===== src/rtl/packed_struct_pkg.sv =====
// Shared types for the packed-struct path: the 16-bit word layout and the pad byte
// used when a partial pair is flushed out.
package packed_struct_pkg;

   typedef struct packed {
      logic [7:0] byte1;
      logic [7:0] byte2;
   } my_packed_struct_t;

   localparam logic [7:0] PAD_BYTE = 8'h00;

endpackage


===== src/rtl/packed_word_slot.sv =====
// Single-entry valid/ready output register: loads a word, holds it while stalled,
// and releases it on handoff. A load in the handoff cycle keeps the slot full.
module packed_word_slot
   import packed_struct_pkg::*;
(
   input  logic              clk,
   input  logic              rst,
   input  logic              load,
   input  my_packed_struct_t load_word,
   input  logic              out_ready,
   output logic              out_valid,
   output logic [15:0]       out_word,
   output logic              slot_free,
   output logic              handoff
);

   logic              valid_q;
   my_packed_struct_t word_q;

   assign out_valid = valid_q;
   assign out_word  = word_q;
   assign slot_free = !valid_q || out_ready;
   assign handoff   = valid_q && out_ready;

   always_ff @(posedge clk or posedge rst) begin
      if (rst) begin
         valid_q <= 1'b0;
         word_q  <= '0;
      end else if (load) begin
         valid_q <= 1'b1;
         word_q  <= load_word;
      end else if (handoff) begin
         valid_q <= 1'b0;
      end
   end

endmodule


===== src/rtl/packed_struct_packer.sv =====
// Byte-to-word packer: pairs consecutive bytes into {byte1, byte2} words.
// Optional macro PACKER_FLUSH_EN adds flush_req/flush_ack to push out a partial pair.
module packed_struct_packer
   import packed_struct_pkg::*;
#(
   parameter int CNT_W = 8
)
(
   input  logic             clk,
   input  logic             rst,
   input  logic             in_valid,
   output logic             in_ready,
   input  logic [7:0]       in_byte,
   output logic             out_valid,
   input  logic             out_ready,
   output logic [15:0]      out_word,
   output logic [CNT_W-1:0] word_count
`ifdef PACKER_FLUSH_EN
   ,
   input  logic             flush_req,
   output logic             flush_ack
`endif
);

   logic              half_q;
   logic [7:0]        hold_q;
   logic              slot_free;
   logic              handoff;
   logic              accept;
   logic              flush_load;
   logic              load;
   my_packed_struct_t load_word;

`ifdef PACKER_FLUSH_EN
   logic flush_go;
   logic flush_ack_q;

   // The ack guard stops a still-high flush_req from being acknowledged twice.
   assign flush_go   = flush_req && !flush_ack_q && (!half_q || slot_free);
   assign flush_load = flush_go && half_q;
   assign in_ready   = !flush_req && (!half_q || slot_free);
   assign flush_ack  = flush_ack_q;

   always_ff @(posedge clk or posedge rst) begin
      if (rst) flush_ack_q <= 1'b0;
      else     flush_ack_q <= flush_go;
   end
`else
   assign flush_load = 1'b0;
   assign in_ready   = !half_q || slot_free;
`endif

   assign accept = in_valid && in_ready;
   assign load   = (accept && half_q) || flush_load;

   always_comb begin
      load_word.byte1 = hold_q;
      load_word.byte2 = flush_load ? PAD_BYTE : in_byte;
   end

   always_ff @(posedge clk or posedge rst) begin
      if (rst)             half_q <= 1'b0;
      else if (flush_load) half_q <= 1'b0;
      else if (accept)     half_q <= !half_q;
   end

   // Held byte needs no reset: half_q alone says whether it is meaningful.
   always_ff @(posedge clk) begin
      if (accept && !half_q) hold_q <= in_byte;
   end

   always_ff @(posedge clk or posedge rst) begin
      if (rst)          word_count <= '0;
      else if (handoff) word_count <= word_count + CNT_W'(1);
   end

   packed_word_slot u_slot (
      .clk       (clk),
      .rst       (rst),
      .load      (load),
      .load_word (load_word),
      .out_ready (out_ready),
      .out_valid (out_valid),
      .out_word  (out_word),
      .slot_free (slot_free),
      .handoff   (handoff)
   );

endmodule


===== config.mk =====
export PLATFORM = ihp-sg13g2
export DESIGN_NAME = packed_struct_packer
export DESIGN_NICKNAME = d
export VERILOG_FILES = /design/src/rtl/packed_struct_pkg.sv /design/src/rtl/packed_word_slot.sv /design/src/rtl/packed_struct_packer.sv
export SDC_FILE = /design/constraint.sdc
export NUM_CORES = 1
export LEC_CHECK = 0
export ABC_AREA = 1
export BUFFER_PORTS_ARGS = -buffer_cell sg13g2_buf_4
export CORE_MARGIN = 24
export CORE_UTILIZATION = 45
export DETAILED_ROUTE_END_ITERATION = 16
export PLACE_DENSITY = 0.71
export SLEW_MARGIN = 20
export SYNTH_ARGS = -nofsm -noshare
export SYNTH_HDL_FRONTEND = slang
export SYNTH_SLANG_ARGS = --single-unit

===== constraint.sdc =====
create_clock -name clk -period 1.5 [get_ports clk]
set_input_delay 0.075 -clock clk [delete_from_list [all_inputs] [get_ports clk]]
set_output_delay 0.075 -clock clk [all_outputs]
set_load 0.03 [all_outputs]

==> results of run 1 <==
## layer usage
layer | wire (µm) | share of wire [%] | up-vias
Metal5 | 0 | 0 | -
Metal4 | 7 | 0.16 | 0
Metal3 | 2000 | 46 | 4
Metal2 | 2300 | 53 | 417
Metal1 | - | - | 522
## synthesized netlist by cell type, drive strengths merged
cell	instances
buf	4
tiehi	1
mux2	8
inv	15
xnor2	4
xor2	2
a21o	1
nor2	10
nand3	5
nand2	13
nor2b	1
a21oi	12
dfrbpq	34
o21ai	8
## how the worst max path moves through the flow
stage	startpoint	to	slack, ps
finish	half_q	u_slot.out_word[9]	510
global route	half_q	u_slot.out_word[9]	430
CTS	half_q	u_slot.out_word[9]	530
detailed placement	half_q	u_slot.out_word[9]	530
global placement	half_q	u_slot.out_word[9]	560
floorplan	u_slot.out_valid	word_count[7]	560
## registers in the layout, indices dropped and copies added (netlist names)
| name | cells |
|---|---|
| u_slot.out_word | 16 |
| hold_q | 8 |
| half_q | 1 |
| u_slot.out_valid | 1 |
| word_count | 8 |
## stage by stage
step,cells,setup slack [ps]
3_3_place_gp,168,558
3_5_place_dp,168,533
6_report,183,512
2_1_floorplan,125,557
5_1_grt,183,425
4_1_cts,183,531
## logic make-up after synthesis
kind of cell              after synthesis
DFF                                    34
other                                   1
buffers and inverters                  19
muxes                                   8
xor gates and xnor gates                6
AOI/OAI and AO/OA                      21
and+or+nand+nor                        29
## power by group through the flow
stage	registers [W]	logic, W	clock network, W
5_1_grt	0.00182	0.000860	0.000492
2_1_floorplan	0.00199	0.000218	0
3_3_place_gp	0.00179	0.000797	0
6_report	0.00179	0.000790	0.000445
3_5_place_dp	0.00180	0.000815	0
4_1_cts	0.00179	0.000813	0.000456
## area by class of cell
type | instances | area (µm²)
repair buffers | 47 | 610
flip-flops and latches | 34 | 1670
clock buffers | 9 | 131
clock inverters | 6 | 32.7
inverters | 15 | 81.6
tie cells | 8 | 58.1
fillers | 253 | 1770
multi-input cells | 64 | 651
## worst max-delay path, cell delays in order, from the launching register on
cell and delay, ps:
dfrbpq_1 200, nand2_1 50, a21oi_1 110, buf_1 190, buf_1 160, mux2_1 170
==> flow_summary_export.csv, run 1 <==
group,metric,value,unit
clock_network,htree_levels,3,
yosys,netlist_area,2450,µm²
sta,maxSlewViolCount,0,
hold_path,hp-class,"input pin to flop",
power_and_ir_drop,switching_power,0.000765,W
hold_path,whs_path_depth,3,
clock_network,clock_latency,220,ps
power_and_ir_drop,combPwrFrac,26.2,%
sta,hold_violations,0,
yosys,ys_top_cells_by_area,"dfrbpq_1, mux2_1, a21oi_1, nand2_1, inv_1",
power_and_ir_drop,p_int,0.00226,W
clock_network,path_clk_slew,40,ps
yosys,yosys-mux-area-fraction,5.91,%
placed_design,placed_cell_area,3070,µm²
drt,drtIter0Drc,38,
global_route,antenna_found_initial,0,
drt,wl_per_cell,23.6,µm
sta,worst_pin_slew,228,ps
die,tap_cells,0,
sta,fin_skew,3.25,ps
power_and_ir_drop,vdd_drop_max,0.0118,V
yosys,yosys_warnings,1,
final_layout,fin_area,3230,µm²
die,start_util,49.1,%
placed_design,io_buffers,37,
clock_network,ctsLongestPathBuffers,2,
final_layout,drive_gt1_share,25.7,%
power_and_ir_drop,power_frac_clock,14.7,%
power_and_ir_drop,power_density,935,nW/µm²
sta,setup_tns,0,ps
worst_setup_path,required,1600,ps
yosys,synth_top_cell_by_area,"dfrbpq_1",
global_route,grtUsagemetal3,6.97,%
die,die-area,14800,µm²
clock_network,cts_tree,"built",
global_route,overflow,0,
yosys,synthXorXnorAreaFrac,3.55,%
yosys,netlist_instances,118,
hold_path,hold_path_end,"u_slot.out_word[7]",
flow_run,cap_viol_max_count,0,
drt,drt-vias-per-instance,5.15,
placed_design,gp_congestion,0.489,
power_and_ir_drop,power.total,0.00302,W
clock_network,postCtsSetupRepairBufs,0,
sta,finalCriticalPeriod,988,ps
global_route,grt_pass1_wl,6710,µm
clock_network,cts_buffers,9,
final_layout,final_common_cell,"buf_4",
worst_setup_path,reg2reg_to,"u_slot.out_word[9]",
sta,slew_headroom,90.9,%
worst_setup_path,reg2regPathDepth,5,
yosys,synth.top_cell.area_share,67.8,%
yosys,synth_compound_area_share,7.91,%
worst_setup_path,r2r-start,"half_q",
drt,ant_nets,0,
yosys,synth_comb_area_leader,"simple AND/OR/NAND/NOR gates",
final_layout,mostFrequentLayoutCells,"buf_4, dfrbpq_1, inv_1, nand2_1, a21oi_1",
final_layout,syn_to_final_growth,31.6,%
status,outcome,"finished, final reports clean",
global_route,busiest_layer,"Metal2",
final_layout,final_util,64.6,%
yosys,ys_ff_latch,34,
yosys,syn_avg_cell_area,20.8,µm²
drt,route.detailed.drc,0,
hold_path,hp-start,"in_byte[7]",
placed_design,hpwlAfterDp,3520,µm
global_route,first_global_vias,1029,
power_and_ir_drop,p_seq_share,59.1,%
die,num_rows,18,
clock_network,ctsResizeCount,0,
yosys,ys_seq_area_share,67.8,%
final_layout,final_net_count,191,
sta,drv_fanout,0,
power_and_ir_drop,switching_share,25.3,%
final_layout,n_antenna_cell,0,
yosys,synth-simple-area-share,9.16,%
global_route,grt_use_metal2,11.2,%
die,pin_count,38,
power_and_ir_drop,total_leakage_power,132,nW
die,die_h,122,µm
sta,fmax,1010,MHz
sta,setup_violations,0,
worst_setup_path,critPathKind,"flop to flop",
drt,drtPass1Iterations,4,
global_route,use_metal4,0,%
sta,min_period_over_period,65.8,%
worst_setup_path,start_kind,"flop",
sta,rsz0062_at_grt,"no",
yosys,synth_cell_types,17,
worst_setup_path,rrSetupSlack,510,ps
die,fp.dieW,122,µm
global_route,grt_max_degree,9,
global_route,grt_usage,4.41,%
worst_setup_path,crit_fanout,8,
clock_network,cts.sinks,34,
drt,wl,4310,µm
worst_setup_path,cp-end-kind,"flop",
sta,holdWs,39.1,ps
worst_setup_path,worst_ep_arrival_time,1090,ps
clock_network,cts_hold_buf,0,
drt,vias,943,
clock_network,root_buffer,"buf_4",
die,coreArea,5000,µm²
Note: power is estimated with default switching activity, not from simulation.
==> inputs of run 2 (changes only) <==
--- a/config.mk
+++ b/config.mk
@@ -10,7 +10,7 @@
 export CORE_MARGIN = 24
 export CORE_UTILIZATION = 45
 export DETAILED_ROUTE_END_ITERATION = 16
-export PLACE_DENSITY = 0.71
+export PLACE_DENSITY = 0.74
 export SLEW_MARGIN = 20
 export SYNTH_ARGS = -nofsm -noshare
 export SYNTH_HDL_FRONTEND = slang
==> constraint.sdc (replaced) <==
create_clock -name clk -period 0.8 [get_ports clk]
set_input_delay 0.04 -clock clk [delete_from_list [all_inputs] [get_ports clk]]
set_output_delay 0.04 -clock clk [all_outputs]
set_load 0.03 [all_outputs]
==> run 2 against run 1 <==
  * The flow now finishes with violations (setup timing)
  * Critical path type unchanged
  * Worst hold slack worse by 35 ps
  * Global-route usage is 0.32 points higher
  * Maximum frequency is 22% higher
  * Flip-flop and latch count stayed put
  * Total power is 93% higher
  * Core utilization is 5.6 points higher
  * Cell count is 8.7% higher
  * Clock power is 86% higher
  * Sequential power is 86% higher
  * Critical endpoint is now word_count[7]
  * Combinational power is 110% higher
  * Routed wire length is 6.4% higher
  * Register-to-register slack worse by 520 ps
==> flow_summary_export.csv, run 2 (synthesis results as in run 1) <==
group,metric,value,unit
clock_network,clock_latency,220,ps
worst_setup_path,crit_fanout,4,
drt,drt-vias-per-instance,5.05,
die,tap_cells,0,
clock_network,path_clk_slew,40,ps
final_layout,final_common_cell,"buf_4",
placed_design,hpwlAfterDp,3500,µm
clock_network,cts_buffers,9,
final_layout,final_util,70.3,%
global_route,first_global_vias,1095,
drt,drtPass1Iterations,4,
sta,rsz0062_at_grt,"yes",
sta,maxSlewViolCount,0,
worst_setup_path,cp-end-kind,"flop",
drt,route.detailed.drc,0,
sta,holdWs,4.28,ps
worst_setup_path,rrSetupSlack,-10,ps
placed_design,io_buffers,37,
global_route,grt_max_degree,9,
clock_network,cts.sinks,34,
global_route,overflow,0,
sta,min_period_over_period,101,%
final_layout,syn_to_final_growth,43.0,%
hold_path,whs_path_depth,3,
clock_network,root_buffer,"buf_4",
power_and_ir_drop,power_density,1660,nW/µm²
clock_network,htree_levels,3,
die,die_h,122,µm
clock_network,cts_tree,"built",
die,pin_count,38,
sta,setup_tns,-11.0,ps
drt,vias,1005,
status,outcome,"complete, but fails checks",
sta,hold_violations,0,
final_layout,layout.cells.non_filler,199,
global_route,antenna_found_initial,0,
final_layout,largest_reg_flops,16,
sta,fmax,1230,MHz
global_route,grt_use_metal2,11.6,%
final_layout,drive_gt1_share,32.2,%
sta,fin_skew,2.01,ps
power_and_ir_drop,vdd_drop_max,0.0208,V
worst_setup_path,start_kind,"flop",
status,violations,"setup timing",
die,fp.dieW,122,µm
placed_design,dp.cells,174,
die,coreArea,5000,µm²
sta,worst_pin_slew,184,ps
sta,slew_headroom,92.6,%
final_layout,final_net_count,207,
sta,drv_fanout,0,
final_layout,mostFrequentLayoutCells,"buf_4, dfrbpq_1, inv_1, buf_1, nand2_1",
power_and_ir_drop,total_leakage_power,121,nW
final_layout,n_antenna_cell,0,
global_route,grtUsagemetal3,7.76,%
worst_setup_path,critPathKind,"flop to flop",
hold_path,hp-start,"in_byte[6]",
die,start_util,49.1,%
worst_setup_path,reg2regPathDepth,4,
worst_setup_path,worst_ep_arrival_time,910,ps
global_route,grt_pass1_wl,7230,µm
sta,finalCriticalPeriod,811,ps
power_and_ir_drop,power.total,0.00582,W
sta,timing.final.ws_setup,-11.0,ps
global_route,use_metal4,0,%
sta,setup_violations,1,
clock_network,ctsLongestPathBuffers,2,
drt,ant_nets,0,
global_route,busiest_layer,"Metal2",
worst_setup_path,r2r-start,"word_count[0]",
global_route,grt_usage,4.73,%
placed_design,gp_congestion,0.518,
drt,wl,4590,µm
drt,drtIter0Drc,37,
die,die-area,14800,µm²
flow_run,cap_viol_max_count,0,
die,num_rows,18,
drt,wl_per_cell,23.0,µm
worst_setup_path,reg2reg_to,"word_count[7]",
worst_setup_path,required,900,ps
hold_path,hold_path_end,"u_slot.out_word[6]",
hold_path,hp-class,"input pin to flop",
## run 2: layout make-up
type / instances / area, µm²
clock buffers: 9 / 131
clock inverters: 6 / 32.7
fillers: 226 / 1490
inverters: 15 / 81.6
multi-input cells: 64 / 673
flip-flops and latches: 34 / 1670
tie cells: 8 / 58.1
repair buffers: 63 / 864
## run 2: per-layer routing
metal / share of wire (%) / wire, µm / up-vias
Metal1: - / - / 555
Metal2: 54 / 2460 / 450
Metal3: 46 / 2130 / 0
Metal4: 0 / 0 / 0
Metal5: 0 / 0 / -
## run 2: worst max path at each step
stage / from / end / slack [ps] / cells after the start
floorplan: u_slot.out_valid / word_count[7] / -60 / 4
global placement: half_q / u_slot.out_word[7] / -2 / 6
detailed placement: half_q / u_slot.out_word[5] / -70 / 6
CTS: u_slot.out_valid / word_count[7] / -4 / 4
global route: u_slot.out_valid / word_count[7] / -60 / 4
finish: word_count[0] / word_count[7] / -10 / 4
## run 2: critical path: stages (launching register included)
cell and delay (ps):
dfrbpq_2 200, nand3_1 130, nor2_2 120, nand3_1 130, xnor2_1 120
## run 2: report_power, final
group,total [W],internal (W),switching [W]
registers,0.00333,0.00310,0.000238
logic,0.00166,0.000826,0.000835
clock network,0.000826,0.000434,0.000392
## run 2: metrics by stage
stage / area [µm²] / worst slack [ps]
final: 3510 / -11.0
after global routing: 3510 / -63.1
after CTS: 3400 / -4.04
after detailed placement: 3140 / -67.0
after global placement: 3140 / -2.22
after floorplan: 2510 / -63.4
## run 2: repair_timing
| item | 4_1_cts | 5_1_grt |
|---|---|---|
| setup buffers | 4 | 1 |
| hold endpoints to repair | 3 | 2 |
| setup endpoints to repair | 9 | 25 |
| gates resized for setup | 4 | 10 |
| hold buffers | 3 | 2 |
| pin swaps | 0 | 4 |
==> inputs of run 3 (changes only) <==
--- a/config.mk
+++ b/config.mk
@@ -10,7 +10,7 @@
 export CORE_MARGIN = 24
 export CORE_UTILIZATION = 45
 export DETAILED_ROUTE_END_ITERATION = 16
-export PLACE_DENSITY = 0.74
+export PLACE_DENSITY = 0.71
 export SLEW_MARGIN = 20
 export SYNTH_ARGS = -nofsm -noshare
 export SYNTH_HDL_FRONTEND = slang
==> constraint.sdc (replaced) <==
create_clock -name clk -period 1.05 [get_ports clk]
set_input_delay 0.0525 -clock clk [delete_from_list [all_inputs] [get_ports clk]]
set_output_delay 0.0525 -clock clk [all_outputs]
set_load 0.03 [all_outputs]
==> run 3 against run 2 <==
  * The run now ends clean
  * Flip-flop and latch count did not move
  * Critical endpoint unchanged
  * Critical path depth did not move
  * First-iteration DRC count rose by 62%
  * Combinational power fell by 32%
  * Register-to-register slack improved by 110 ps
  * Routed wire length fell by 7.5%
  * Highest routed layer is now Metal4
  * Clock power fell by 24%
  * Sequential share of layout area rose by 4.0 points
==> flow_summary_export.csv, run 3 (synthesis results as in run 1) <==
group,metric,value,unit
worst_setup_path,critPathKind,"flop to flop",
drt,drt-vias-per-instance,5.18,
global_route,first_global_vias,1021,
final_layout,syn_to_final_growth,31.6,%
final_layout,drive_gt1_share,26.9,%
placed_design,io_buffers,37,
status,outcome,"finished, final reports clean",
power_and_ir_drop,power_frac_clock,14.6,%
die,die_h,122,µm
global_route,grt_max_degree,9,
sta,timing.final.ws_setup,96.1,ps
die,fp.dieW,122,µm
power_and_ir_drop,p_seq_share,59.2,%
sta,fin_skew,2.98,ps
sta,rsz0062_at_grt,"no",
placed_design,dp_slack,45.3,ps
global_route,overflow,0,
clock_network,postCtsSetupRepairBufs,0,
final_layout,largest_reg_flops,16,
drt,route.detailed.drc,0,
power_and_ir_drop,combPwrFrac,26.2,%
die,num_rows,18,
clock_network,root_buffer,"buf_4",
die,pin_count,38,
placed_design,placed_cell_area,3060,µm²
power_and_ir_drop,power.total,0.00430,W
hold_path,hp-class,"input pin to flop",
drt,ant_nets,0,
power_and_ir_drop,switching_power,0.00108,W
sta,setup_tns,0,ps
final_layout,final_common_cell,"buf_4",
placed_design,dp.cells,167,
sta,fmax,1050,MHz
global_route,antenna_found_initial,0,
final_layout,layout.cells.non_filler,182,
final_layout,fin_area,3230,µm²
sta,worst_pin_slew,230,ps
clock_network,cts_tree,"built",
sta,drv_fanout,0,
final_layout,final_net_count,190,
drt,wl,4240,µm
worst_setup_path,crit_fanout,6,
die,coreArea,5000,µm²
flow_run,cap_viol_max_count,0,
worst_setup_path,worst_ep_arrival_time,1050,ps
power_and_ir_drop,vdd_drop_max,0.00722,V
worst_setup_path,cpMostUsedCell,"nand3_1",
clock_network,cts_hold_buf,0,
drt,vias,943,
clock_network,path_clk_slew,40,ps
power_and_ir_drop,p_int,0.00322,W
drt,wl_per_cell,23.3,µm
drt,drtPass1Iterations,4,
worst_setup_path,cp-end-kind,"flop",
sta,min_period_over_period,90.9,%
worst_setup_path,critPathSlowestCell,"dfrbpq_1",
clock_network,ctsLongestPathBuffers,2,
worst_setup_path,required,1150,ps
clock_network,ctsResizeCount,0,
die,start_util,49.1,%
clock_network,htree_levels,3,
power_and_ir_drop,total_leakage_power,132,nW
final_layout,mostFrequentLayoutCells,"buf_4, dfrbpq_1, inv_1, nand2_1, a21oi_1",
clock_network,cts_buffers,9,
global_route,grt_pass1_wl,6800,µm
clock_network,clock_latency,210,ps
clock_network,cts.sinks,34,
sta,maxSlewViolCount,0,
sta,slew_headroom,90.8,%
global_route,grt_usage,4.40,%
power_and_ir_drop,power_density,1330,nW/µm²
placed_design,hpwlAfterDp,3400,µm
power_and_ir_drop,switching_share,25.1,%
die,die-area,14800,µm²
sta,setup_violations,0,
final_layout,n_antenna_cell,0,
worst_setup_path,start_kind,"flop",
placed_design,gp_congestion,0.502,
drt,drtIter0Drc,60,
worst_setup_path,slowest_delay,240,ps
sta,hold_violations,0,
sta,finalCriticalPeriod,954,ps
worst_setup_path,path_cells,"nand3_1 -> nor2_2 -> nand3_1 -> xnor2_1",
die,tap_cells,0,
[run 3: cell count changes in the layout (fill, tap and decap cells not counted), sizes merged]
cell	delta
buf	-12
dlygate4sd3	-5
[run 3: worst paths after layout]
kind,startpoint,endpoint,slack [ps],cells after the start
setup / recovery,u_slot.out_valid,word_count[7],100,4
hold / removal,in_valid,half_q,10,3
setup reg to reg,u_slot.out_valid,word_count[7],100,4
hold reg to reg,word_count[7],word_count[7],290,1
max in group asynchronous,rst,u_slot.out_word[10],650,3
min in group asynchronous,rst,u_slot.out_word[6],100,2
[run 3: stage by stage]
step / utilization, % / hold WS, ps
after floorplan: - / 159
final: 64.6 / 14.6
after detailed placement: 61.3 / 236
after global placement: 61.3 / 233
after CTS: 64.5 / 6.07
after global routing: 64.6 / 6.94
[run 3: power groups by stage]
stage	clock network [W]	registers, W	logic [W]
2_1_floorplan	0	0.00284	0.000311
3_3_place_gp	0	0.00256	0.00114
3_5_place_dp	0	0.00257	0.00116
4_1_cts	0.000653	0.00255	0.00116
5_1_grt	0.000717	0.00260	0.00122
6_report	0.000629	0.00254	0.00113
[run 3: worst max-delay path: cells and delay by family (launching register included)]
kind          cells  cell delay (ps)
simple gates      3              470
flops             1              240
xor+xnor          1              120
[run 3: per-layer routing]
metal	wire, µm	global-route usage [%]	up-vias	part of all wire [%]
Metal1	-	-	520	-
Metal2	2210	11.1	419	52
Metal3	2000	7.02	4	47
Metal4	23	0	0	0.54
Metal5	0	0	-	0
[run 3: layout make-up]
class | count | area [µm²]
fillers | 249 | 1770
flip-flops and latches | 34 | 1670
multi-input cells | 64 | 657
repair buffers | 46 | 604
clock buffers | 9 | 131
inverters | 15 | 81.6
tie cells | 8 | 58.1
clock inverters | 6 | 32.7
